**config.mk**
```make
export PLATFORM = ihp-sg13g2
export DESIGN_NAME = serial_add_ctrl
export DESIGN_NICKNAME = d
export VERILOG_FILES = /design/src/rtl/serial_add_pkg.sv /design/src/rtl/serial_add_bit_full_adder.sv /design/src/rtl/serial_add_ctrl.sv
export SDC_FILE = /design/constraint.sdc
export NUM_CORES = 1
export LEC_CHECK = 0
export BUFFER_PORTS_ARGS = -buffer_cell sg13g2_buf_2
export CAP_MARGIN = 20
export CORE_MARGIN = 20
export CORE_UTILIZATION = 45
export CTS_CLUSTER_SIZE = 4
export DETAILED_ROUTE_END_ITERATION = 10
export PLACE_DENSITY_LB_ADDON = 0.15
export REMOVE_ABC_BUFFERS = 1
export SYNTH_ARGS = -nofsm -noshare
export SYNTH_HDL_FRONTEND = slang
export SYNTH_SLANG_ARGS = --single-unit
```
**constraint.sdc**
```tcl
create_clock -name clk -period 1.1 [get_ports clk]
set_clock_uncertainty 0.05 [all_clocks]
set_input_delay 0.055 -clock clk [delete_from_list [all_inputs] [get_ports clk]]
set_output_delay 0.055 -clock clk [all_outputs]
set_load 0.005 [all_outputs]
```
**src/rtl/serial_add_pkg.sv**
```systemverilog
// Shared types and helpers for the bit-serial adder sequencer.
// Optional signed-overflow output is enabled by defining SERIAL_ADD_OVF_EN.
package serial_add_pkg;

  typedef enum logic [1:0] {
    ST_IDLE = 2'd0,
    ST_RUN  = 2'd1,
    ST_DONE = 2'd2
  } sa_state_t;

  function automatic logic maj3(input logic a, input logic b, input logic c);
    return (a & b) | (a & c) | (b & c);
  endfunction

endpackage

```
**src/rtl/serial_add_bit_full_adder.sv**
```systemverilog
// One-bit combinational full-adder cell used by the serial adder on every RUN cycle.
module bit_full_adder
  import serial_add_pkg::*;
(
  input  logic a,
  input  logic b,
  input  logic ci,
  output logic s,
  output logic co
);

  assign s  = a ^ b ^ ci;
  assign co = maj3(a, b, ci);

endmodule

```
**src/rtl/serial_add_ctrl.sv**
```systemverilog
// Bit-serial adder sequencer: valid/ready in, WIDTH LSB-first RUN cycles, valid/ready out.
// Define SERIAL_ADD_OVF_EN to compute the signed-overflow flag; otherwise ovf is tied low.
module serial_add_ctrl
  import serial_add_pkg::*;
#(
  parameter int WIDTH = 8
) (
  input  logic             clk,
  input  logic             rst_n,
  input  logic             in_valid,
  output logic             in_ready,
  input  logic [WIDTH-1:0] a_in,
  input  logic [WIDTH-1:0] b_in,
  input  logic             cin,
  output logic             out_valid,
  input  logic             out_ready,
  output logic [WIDTH-1:0] sum_out,
  output logic             cout,
  output logic             ovf,
  output logic             busy
);

  localparam int CW = $clog2(WIDTH) + 1;
  localparam logic [CW-1:0] CNT_LAST = CW'(WIDTH - 1);

  sa_state_t        state_q, state_d;
  logic [WIDTH-1:0] a_sh_q, a_sh_d;
  logic [WIDTH-1:0] b_sh_q, b_sh_d;
  logic [WIDTH-1:0] sum_sh_q, sum_sh_d;
  logic [WIDTH-1:0] sum_q, sum_d;
  logic             carry_q, carry_d;
  logic             cout_q, cout_d;
  logic [CW-1:0]    cnt_q, cnt_d;
  logic             s_s, co_s, last_s;
  logic [WIDTH-1:0] sum_next_s;

  bit_full_adder u_fa (
    .a  (a_sh_q[0]),
    .b  (b_sh_q[0]),
    .ci (carry_q),
    .s  (s_s),
    .co (co_s)
  );

  // New sum bit enters at the MSB; a 1-bit adder has nothing to shift.
  if (WIDTH == 1) begin : g_sum_w1
    assign sum_next_s = s_s;
  end else begin : g_sum_wn
    assign sum_next_s = {s_s, sum_sh_q[WIDTH-1:1]};
  end

  assign last_s    = (cnt_q == CNT_LAST);
  assign in_ready  = (state_q == ST_IDLE) & rst_n;
  assign out_valid = (state_q == ST_DONE);
  assign busy      = (state_q == ST_RUN) | (state_q == ST_DONE);
  assign sum_out   = sum_q;
  assign cout      = cout_q;

  // Next-state and datapath decode
  always_comb begin
    state_d  = state_q;
    a_sh_d   = a_sh_q;
    b_sh_d   = b_sh_q;
    sum_sh_d = sum_sh_q;
    sum_d    = sum_q;
    carry_d  = carry_q;
    cout_d   = cout_q;
    cnt_d    = cnt_q;
    case (state_q)
      ST_IDLE: begin
        if (in_valid) begin
          a_sh_d  = a_in;
          b_sh_d  = b_in;
          carry_d = cin;
          cnt_d   = {CW{1'b0}};
          state_d = ST_RUN;
        end else begin
          state_d = ST_IDLE;
        end
      end
      ST_RUN: begin
        a_sh_d   = a_sh_q >> 1'b1;
        b_sh_d   = b_sh_q >> 1'b1;
        sum_sh_d = sum_next_s;
        carry_d  = co_s;
        if (last_s) begin
          sum_d   = sum_next_s;
          cout_d  = co_s;
          state_d = ST_DONE;
        end else begin
          cnt_d   = cnt_q + CW'(1);
          state_d = ST_RUN;
        end
      end
      ST_DONE: begin
        if (out_ready) begin
          state_d = ST_IDLE;
        end else begin
          state_d = ST_DONE;
        end
      end
      default: begin
        state_d = ST_IDLE;
      end
    endcase
  end

  // State and datapath registers
  always_ff @(posedge clk) begin
    if (!rst_n) begin
      state_q  <= ST_IDLE;
      a_sh_q   <= {WIDTH{1'b0}};
      b_sh_q   <= {WIDTH{1'b0}};
      sum_sh_q <= {WIDTH{1'b0}};
      sum_q    <= {WIDTH{1'b0}};
      carry_q  <= 1'b0;
      cout_q   <= 1'b0;
      cnt_q    <= {CW{1'b0}};
    end else begin
      state_q  <= state_d;
      a_sh_q   <= a_sh_d;
      b_sh_q   <= b_sh_d;
      sum_sh_q <= sum_sh_d;
      sum_q    <= sum_d;
      carry_q  <= carry_d;
      cout_q   <= cout_d;
      cnt_q    <= cnt_d;
    end
  end

`ifdef SERIAL_ADD_OVF_EN
  logic ovf_q;

  // Overflow = carry into MSB xor carry out of MSB, taken on the final RUN edge
  always_ff @(posedge clk) begin
    if (!rst_n) begin
      ovf_q <= 1'b0;
    end else if ((state_q == ST_RUN) && last_s) begin
      ovf_q <= carry_q ^ co_s;
    end else begin
      ovf_q <= ovf_q;
    end
  end

  assign ovf = ovf_q;
`else
  assign ovf = 1'b0;
`endif

endmodule

```
==> impl_metrics.ini, run 1 <==
[cells_and_area]
antenna_cells = 0
fill_cells = 402
nets = 322
area_growth_pct = 26.5
drive_gt1_share_pct = 18.3
utilization_pct = 60.4
stdcell_area_um2 = 4390

[power_and_ir_drop]
p_switching_uw = 447
p_seq_share_pct = 70.0
pwr-share-clk_pct = 21.7
leakagePower_nw = 197
switching_share_pct = 15.7
combinationalPowerShare_pct = 8.4
peakVddDrop_uv = 5270
intPower_mw = 2.41
pwr_density_cell_nw_per_um2 = 650

[yosys]
syn_avg_cell_area_um2 = 17.0
synth_comb_area_leader = simple AND/OR/NAND/NOR gates
ys_seq_area_share_pct = 55.1
muxShareOfSynthArea_pct = 7.85
synthSimpleGateAreaFrac_pct = 20.4
ys_warn_count = 1
synth_compound_area_share_pct = 11.7
synth-xor-area-share_pct = 0.837
synthFlopType = dfrbpq_1
ys_ff_latch = 39
synthCells = 204
syn-cell-area_um2 = 3470
yosysUniqueCellTypes = 25

[cts]
cts_sinks = 39
cts_max_level = 3
path_clk_slew_ps = 40
cts_tree = done
cts_buffer_depth = 2
cts_root_buf = buf_4
clock_latency_ps = 230
cts_made_buffers = 9

[routing]
dr.pass1.iters = 4
vias = 1491
routed_wl_um = 5670
wl_per_cell_um = 18.9
vias_per_cell = 4.97
drc = 0
antenna_violating_nets_post_route = 0
drt_iter0_drc = 54

[place]
io_buffers = 32
place_congestion = 0.489
dp.final_hpwl_um = 4360
placed_cell_area_um2 = 4160
dp_slack_ps = 29.6

[critical_path]
startpoint_type = register
worst-setup-path-type = register to register
critPathArrivalTime_ps = 1050
critPathMaxFanout = 7
worstSetupEndpointType = register
cp.required_ps = 1150

[die]
die_h_um = 128
rows = 22
nWellTaps = 0
pin_count = 34
dieArea_um2 = 16300
dieWidth_um = 128
start_util_pct = 47.8
core-area_um2 = 7260

[min_path]
hold_path.class = input port to register

[timing]
rsz0062_at_grt = true
slew_headroom_pct = 93.2
drv_slew = 0
hold_viol_final = 0
setup_viol = 0
fin_ws_ps = 95.9
worst_pin_slew_ps = 171
fin_setup_tns_ps = 0
fin_crit_sh_pct = 91.3
drv_fanout = 0
period_needed_ps = 1000
max_freq_mhz = 996
timing.hold.ws_ps = 21.7

[run_status]
status = complete, no violations

[global_route]
grt_usage_pct = 5.26
grt_max_degree = 9
grt_first_pass_wirelength_um = 9460
overflow = 0
grt_pass1_vias = 1568
grt_antenna_before_repair = 0

[job]
drv_cap = 0
==> kinds of logic (layout without fill, tap and decap cells) <==
group / count (synthesis) / after routing
simple gates: 86 / 86
compound gates: 43 / 43
flops: 39 / 39
buf+inv: 17 / 75
mux: 15 / 15
other cells: 2 / 40
xor+xnor: 2 / 2
==> worst max-delay path, cell delays in order, from the launching register on <==
cell and delay (ps):
dfrbpq_2 210, nand3_1 140, nor3_2 200, buf_2 150
nand2_1 60, a21oi_1 70
==> registers in the layout (all words and copies together) (netlist names) <==
signal    flops
a_sh_q        8
b_sh_q        8
sum_out       8
sum_sh_q      7
cnt_q         4
state_q       2
carry_q       1
cout          1
==> repair_timing <==
item	CTS	global route
pin swaps	0	2
hold buffers	4	0
gates cloned	0	0
setup buffers	0	2
resized for setup	1	4
endpoints found under the setup margin	1	12
hold endpoints to repair	7	0
==> metal layers <==
layer / GRT usage [%] / up-vias / routed length, um
Metal3: 8.28 / 9 / 2580
Metal4: 0 / 0 / 47
Metal5: 0 / - / 0
Metal2: 13.4 / 623 / 3040
Metal1: - / 859 / -
==> layout make-up <==
| class | instances | area (um2) | area share, % |
|---|---|---|---|
| Timing Repair Buffer | 62 | 615 | 14.0 |
| Clock buffer | 9 | 131 | 2.98 |
| Multi-Input combinational cell | 146 | 1420 | 32.3 |
| Tie cell | 40 | 290 | 6.62 |
| Inverter | 3 | 16.3 | 0.372 |
| Clock inverter | 1 | 5.44 | 0.124 |
| Sequential cell | 39 | 1910 | 43.6 |
==> power by group through the flow <==
stage	sequential [mW]	combinational (mW)	clock, mW
after floorplan	2.01	0.137	0
after global routing	2.00	0.270	0.701
after CTS	2.00	0.237	0.645
after detailed placement	2.02	0.228	0
final	2.00	0.239	0.619
after global placement	2.02	0.225	0
==> synth_stat cells (2+ instances only) <==
cell type,count,area (um2)
a21oi_1,33,299
a22oi_1,3,32.5
and2_1,2,18.1
buf_1,7,50.8
buf_2,7,63.5
dfrbpq_1,39,1910
inv_1,3,16.3
mux2_1,15,272
nand2_1,40,290
nand2b_1,23,209
nand3_1,2,18.1
nor2_1,9,65.3
nor2b_1,2,18.1
nor3_1,3,27.2
o21ai_1,5,45.4
or2_1,2,18.1
==> path summary, 6_finish.rpt <==
check             cells past startpoint                   start                      end  slack (ps)
setup reg to reg                      5   cnt_q[1]$_SDFFE_PN0P_  sum_out[4]$_SDFFE_PN0P_         100
hold / removal                        3                     cin     carry_q$_SDFFE_PN0P_          20
hold reg to reg                       2  a_sh_q[2]$_SDFFE_PN0P_   a_sh_q[2]$_SDFFE_PN0P_         240
setup / recovery                      5   cnt_q[1]$_SDFFE_PN0P_  sum_out[4]$_SDFFE_PN0P_         100
==> cells in the final DEF (no fill, tap or decap), drive strengths merged <==
cell         netlist  routed
buf               14      67
nand2             40      40
tiehi              1      39
dfrbpq            39      39
a21oi             33      33
nand2b            24      24
mux2              15      15
nor2               9       9
o21ai              5       5
inv                3       4
dlygate4sd3        0       4
nor3               4       4
a22oi              3       3
nor2b              2       2
and2               2       2
nand3              2       2
or2                2       2
a21o               1       1
xor2               1       1
xnor2              1       1
nand3b             1       1
a221oi             1       1
tielo              1       1
==> stage by stage <==
stage	power, mW	cells
global placement	2.24	284
floorplan	2.15	228
finish	2.85	300
detailed placement	2.25	284
CTS	2.88	298
global route	2.97	300
No activity file was read; power rests on OpenSTA's default activity.
==> run 2, diff against run 1 <==
==> constraint.sdc (replaced) <==
create_clock -name clk -period 0.85 [get_ports clk]
set_clock_uncertainty 0.05 [all_clocks]
set_input_delay 0.0425 -clock clk [delete_from_list [all_inputs] [get_ports clk]]
set_output_delay 0.0425 -clock clk [all_outputs]
set_load 0.005 [all_outputs]
==> run 2 against run 1 <==
Effect of this change: sequential share of layout area fell by 5.1 points; critical path type unchanged; highest routed layer unchanged; sequential power rose by 29%; routed wire length increased by 11%; via count is 3.0% higher; total power up 33%; setup slack lost 200 ps; non-clock buffer count increased by 16; largest power group unchanged; final area is 13% higher; first-iteration DRC count is 17% lower; the run now ends with negative setup slack unresolved; final cell count rose by 5.3%; clock power increased by 28%; hold slack better by 2.4 ps.
==> impl_metrics.ini, run 2 (synthesized netlist as in run 1, its figures left out) <==
[critical_path]
startpoint_type = register
critPathBufInv = 2
worstSetupEndpointType = register
rrSetupSlack_ps = -100
critPathMaxFanout = 7
critPathMostFrequentCell = buf_8
worst-setup-path-type = register to register
cp.required_ps = 910
path_cells = nand2b_2 > buf_8 > buf_8 > mux2_1 > nand2b_1 > a21oi_2
crit_family = simple AND/OR/NAND/NOR gates
critPathArrivalTime_ps = 1010
cpPeakStageDelay_ps = 190
cp_slowest_cell = dfrbpq_2

[cts]
cts_made_buffers = 9
cts_sinks = 39
cts_buffer_depth = 2
clock_latency_ps = 220
path_clk_slew_ps = 40
cts_tree = done
cts_root_buf = buf_4
cts_max_level = 3

[routing]
drt-metal2-wl_um = 3550
dr_wl_metal4_um = 39
drc = 0
wl_per_cell_um = 19.8
antenna_violating_nets_post_route = 0
drt_iter0_drc = 45
vias_per_cell = 4.86
metal3WireLength_um = 2690
vias = 1535
routed_wl_um = 6270
dr.pass1.iters = 4

[cells_and_area]
antenna_cells = 0
finish.cell_count_without_fillers = 316
nets = 338
stdcell_area_um2 = 4970
final_common_cell = tiehi
layout_common_cells = tiehi, buf_2, dfrbpq_1
drive_gt1_share_pct = 30.7
fill_cells = 366
area_growth_pct = 43.4

[power_and_ir_drop]
finalPower_mw = 3.80
leakagePower_nw = 176
pwr_density_cell_nw_per_um2 = 765
peakVddDrop_uv = 5330

[global_route]
grt_usage_pct = 5.47
grt_max_degree = 9
grt_antenna_before_repair = 0
overflow = 0
grt_first_pass_wirelength_um = 9600
grt_pass1_vias = 1615

[timing]
fin_crit_sh_pct = 112
drv_slew = 0
setup_viol = 40
period_needed_ps = 952
drv_fanout = 0
rsz0062_at_grt = true
timing.hold.ws_ps = 24.1
fin_ws_ps = -102
hold_viol_final = 0
worst_pin_slew_ps = 183
max_freq_mhz = 1050
slew_headroom_pct = 92.7

[die]
die_h_um = 128
dieWidth_um = 128
rows = 22
pin_count = 34
nWellTaps = 0
dieArea_um2 = 16300
core-area_um2 = 7260
start_util_pct = 47.8

[run_status]
status = complete, but fails checks
violations = negative setup slack

[place]
place_congestion = 0.491
placed_cell_area_um2 = 4360
dp.final_hpwl_um = 4620
dp_slack_ps = -123
dp_cells = 298
io_buffers = 32

[job]
drv_cap = 0

[min_path]
hold_path.class = input port to register
==> run 2: changes by cell type in the layout (fill, tap and decap cells not counted), moves of 4 or more <==
cell,previous run,this run
buf_8,3,17
a21oi_1,33,25
a21oi_2,0,8
nand2_1,40,33
nand2_2,0,7
nor2_1,9,4
nor2_2,0,5
buf_16,0,4
==> run 2: per-stage QoR <==
step                      setup TNS [ps]  utilization (%)
after floorplan                    -9880                -
after global placement             -1810             60.0
after detailed placement           -2540             60.0
after CTS                          -3260             64.1
after global routing               -4370             68.5
final                              -2400             68.5
==> run 2: final timing paths <==
path,from,to,depth (start not counted)
worst max-delay path,state_q[1]$_SDFF_PN0_,a_sh_q[5]$_SDFFE_PN0P_,6
worst min-delay path,cin,carry_q$_SDFFE_PN0P_,3
worst min register to register,a_sh_q[1]$_SDFFE_PN0P_,a_sh_q[1]$_SDFFE_PN0P_,2
worst max register to register,state_q[1]$_SDFF_PN0_,a_sh_q[5]$_SDFFE_PN0P_,6
==> run 2: layer usage <==
| metal | vias to the layer above | global-route usage [%] | part of all wire [%] |
|---|---|---|---|
| Metal5 | - | 0 | 0 |
| Metal4 | 0 | 0 | 0.62 |
| Metal2 | 639 | 13.6 | 57 |
| Metal1 | 890 | - | - |
| Metal3 | 6 | 8.81 | 43 |
==> run 2: report_power, final <==
group | switching, mW | internal [mW]
clock network | 0.402 | 0.391
registers | 0.0253 | 2.56
logic | 0.176 | 0.251
total | 0.603 | 3.20
==> run 2: cell type report <==
| cell class | count | area (um2) | area share (%) |
|---|---|---|---|
| timing repair buffer | 78 | 1100 | 22.1 |
| clock inverter | 1 | 5.44 | 0.109 |
| multi-input combinational | 146 | 1520 | 30.5 |
| clock buffer | 9 | 131 | 2.63 |
| tie | 40 | 290 | 5.84 |
| inverter | 3 | 16.3 | 0.328 |
| sequential | 39 | 1910 | 38.5 |
==> run 2: worst reg2reg max path: stages (launching register included) <==
cell	delay, ps
dfrbpq_2	190
nand2b_2	130
buf_8	110
buf_8	80
mux2_1	130
nand2b_1	80
a21oi_2	60
==> run 2: timing repair <==
action,CTS,global route
hold buffers,3,0
resized for setup,16,40
pin swaps,17,18
endpoints found under the setup margin,42,42
setup buffers,3,2
hold endpoints to repair,3,0
==> run 3, diff against run 2 <==
--- a/config.mk
+++ b/config.mk
@@ -11,8 +11,11 @@
 export CORE_UTILIZATION = 45
 export CTS_CLUSTER_SIZE = 4
 export DETAILED_ROUTE_END_ITERATION = 10
+export GPL_TIMING_DRIVEN = 0
 export PLACE_DENSITY_LB_ADDON = 0.15
+export RECOVER_POWER = 50
 export REMOVE_ABC_BUFFERS = 1
 export SYNTH_ARGS = -nofsm -noshare
 export SYNTH_HDL_FRONTEND = slang
+export SYNTH_HIERARCHICAL = 1
 export SYNTH_SLANG_ARGS = --single-unit
==> run 3 against run 2 <==
Effect of this change: the flow still finishes with violations (negative setup slack); synthesized cell count shrank 16%; register-to-register slack worse by 120 ps; combinational power fell by 6.8%; fmax shrank 11%; critical path type unchanged; critical endpoint is now sum_out[3]$_SDFFE_PN0P_; highest routed layer unchanged.
==> impl_metrics.ini, run 3 <==
[yosys]
yosysMostFrequentCell = mux2_1
syn_avg_cell_area_um2 = 20.7
yosysUniqueCellTypes = 24
syn-cell-area_um2 = 3560
synthCells = 172
ys_warn_count = 4
ys_ff_latch = 39
synth_area_leader_cell = dfrbpq_1
ys_seq_area_share_pct = 53.6
synth_common_cells = mux2_1, dfrbpq_1, and2_1
synth_top_area_share_pct = 53.6
synthFlopType = dfrbpq_1
yosys-top-cells-area = dfrbpq_1, mux2_1, and2_1, nor2_1, buf_1

[cts]
cts_sinks = 39
cts_tree = done
cts_made_buffers = 9
cts_buffer_depth = 2
cts_root_buf = buf_4
cts_max_level = 3
path_clk_slew_ps = 40
clock_latency_ps = 230

[timing]
max_freq_mhz = 931
drv_slew = 0
fin_setup_tns_ps = -6650
period_needed_ps = 1070
setup_viol = 42
worst_pin_slew_ps = 166
drv_fanout = 0
rsz0062_at_grt = true
hold_viol_final = 0
fin_crit_sh_pct = 126
slew_headroom_pct = 93.4
fin_ws_ps = -224

[global_route]
grt_antenna_before_repair = 0
grt_max_degree = 9
overflow = 0
grt_pass1_vias = 1527
grt_usage_pct = 5.21
grt_first_pass_wirelength_um = 9280

[die]
core-area_um2 = 7380
nWellTaps = 0
dieWidth_um = 129
pin_count = 34
rows = 22
start_util_pct = 48.3
die_h_um = 129
dieArea_um2 = 16600

[cells_and_area]
finish.cell_count_without_fillers = 271
multi_input_area_um2 = 1540
nets = 293
drive_gt1_share_pct = 25.5
stdcell_area_um2 = 4670
area_growth_pct = 31.1
seqCellArea_um2 = 1920
layout_common_cells = mux2_1, tiehi, and2_1, dfrbpq_1, buf_2
fill_cells = 368
final_common_cell = mux2_1
antenna_cells = 0

[power_and_ir_drop]
leakagePower_nw = 202
peakVddDrop_uv = 7810
pwr_density_cell_nw_per_um2 = 813
finalPower_mw = 3.80

[routing]
vias = 1351
vias_per_cell = 4.99
dr.pass1.iters = 4
drt_iter0_drc = 39
drc = 0
routed_wl_um = 5730
wl_per_cell_um = 21.2
antenna_violating_nets_post_route = 0

[critical_path]
worst-setup-path-type = register to register
critPathArrivalTime_ps = 1140
critPathMaxFanout = 6
cp.required_ps = 920
startpoint_type = register
worstSetupEndpointType = register

[place]
dp_cells = 247
io_buffers = 32
placed_cell_area_um2 = 4130
place_congestion = 0.515
dp.final_hpwl_um = 4090

[run_status]
status = complete, but fails checks
violations = negative setup slack

[job]
drv_cap = 0

[min_path]
hold_path.class = input port to register
[run 3: final cells by class]
class,instances,area share [%]
flip-flops and latches,39,41.1
multi-input cells,118,32.9
repair buffers,63,16.7
tie cells,40,6.21
clock buffers,9,2.80
clock inverters,1,0.117
inverters,1,0.117
[run 3: cell families (layout without fill, tap and decap cells)]
logic type | count (synthesis) | after routing | share of synthesized area [%]
simple gates | 59 | 59 | 14.8
buf+inv | 13 | 74 | 3.67
xor+xnor | 2 | 2 | 0.815
mux | 47 | 47 | 23.9
compound gates | 10 | 10 | 2.80
other cells | 2 | 40 | 0.407
flops | 39 | 39 | 53.6
[run 3: timing repair]
| item | CTS | global route |
|---|---|---|
| gates resized for setup | 35 | 15 |
| hold buffers | 3 | 0 |
| gates cloned | 0 | 0 |
| setup buffers | 11 | 4 |
| hold endpoints to repair | 3 | 0 |
| setup endpoints to repair | 42 | 42 |
| pin swaps | 3 | 7 |
[run 3: through the flow]
step	setup slack [ps]	hold slack, ps	utilization [%]
after floorplan	-526	79.0	-
after global placement	-873	172	54.2
after detailed placement	-715	178	55.9
after CTS	-269	32.8	62.3
after global routing	-248	27.4	63.3
final	-224	40.6	63.3
[run 3: power by group]
| part | internal, mW | switching [mW] |
|---|---|---|
| Combinational | 0.252 | 0.146 |
| Sequential | 2.57 | 0.0324 |
| Clock | 0.391 | 0.408 |
| Total | 3.21 | 0.587 |
[run 3: final timing paths]
check / start / to / slack, ps / cells past startpoint
worst max-delay path: state_q[1]$_SDFF_PN0_ / sum_out[3]$_SDFFE_PN0P_ / -220 / 6
worst min-delay path: rst_n / sum_sh_q[3]$_SDFFE_PN0P_ / 40 / 3
worst max register to register: state_q[1]$_SDFF_PN0_ / sum_out[3]$_SDFFE_PN0P_ / -220 / 6
worst min register to register: cnt_q[3]$_SDFFE_PN0P_ / cnt_q[3]$_SDFFE_PN0P_ / 250 / 2
[run 3: metal layers]
layer	vias to the layer above	routed length (um)	part of all wire, %	track usage, %
Metal1	767	-	-	-
Metal2	574	3090	54	12.7
Metal3	10	2600	45	8.62
Metal4	0	39	0.68	0
Metal5	-	0	0	0
[run 3: critical path, cell delays in order, from the launching register on]
cell and delay, ps:
dfrbpq_2 190, nand2b_2 110, buf_8 90, nor3_2 150
buf_8 130, mux2_1 150, and2_1 80
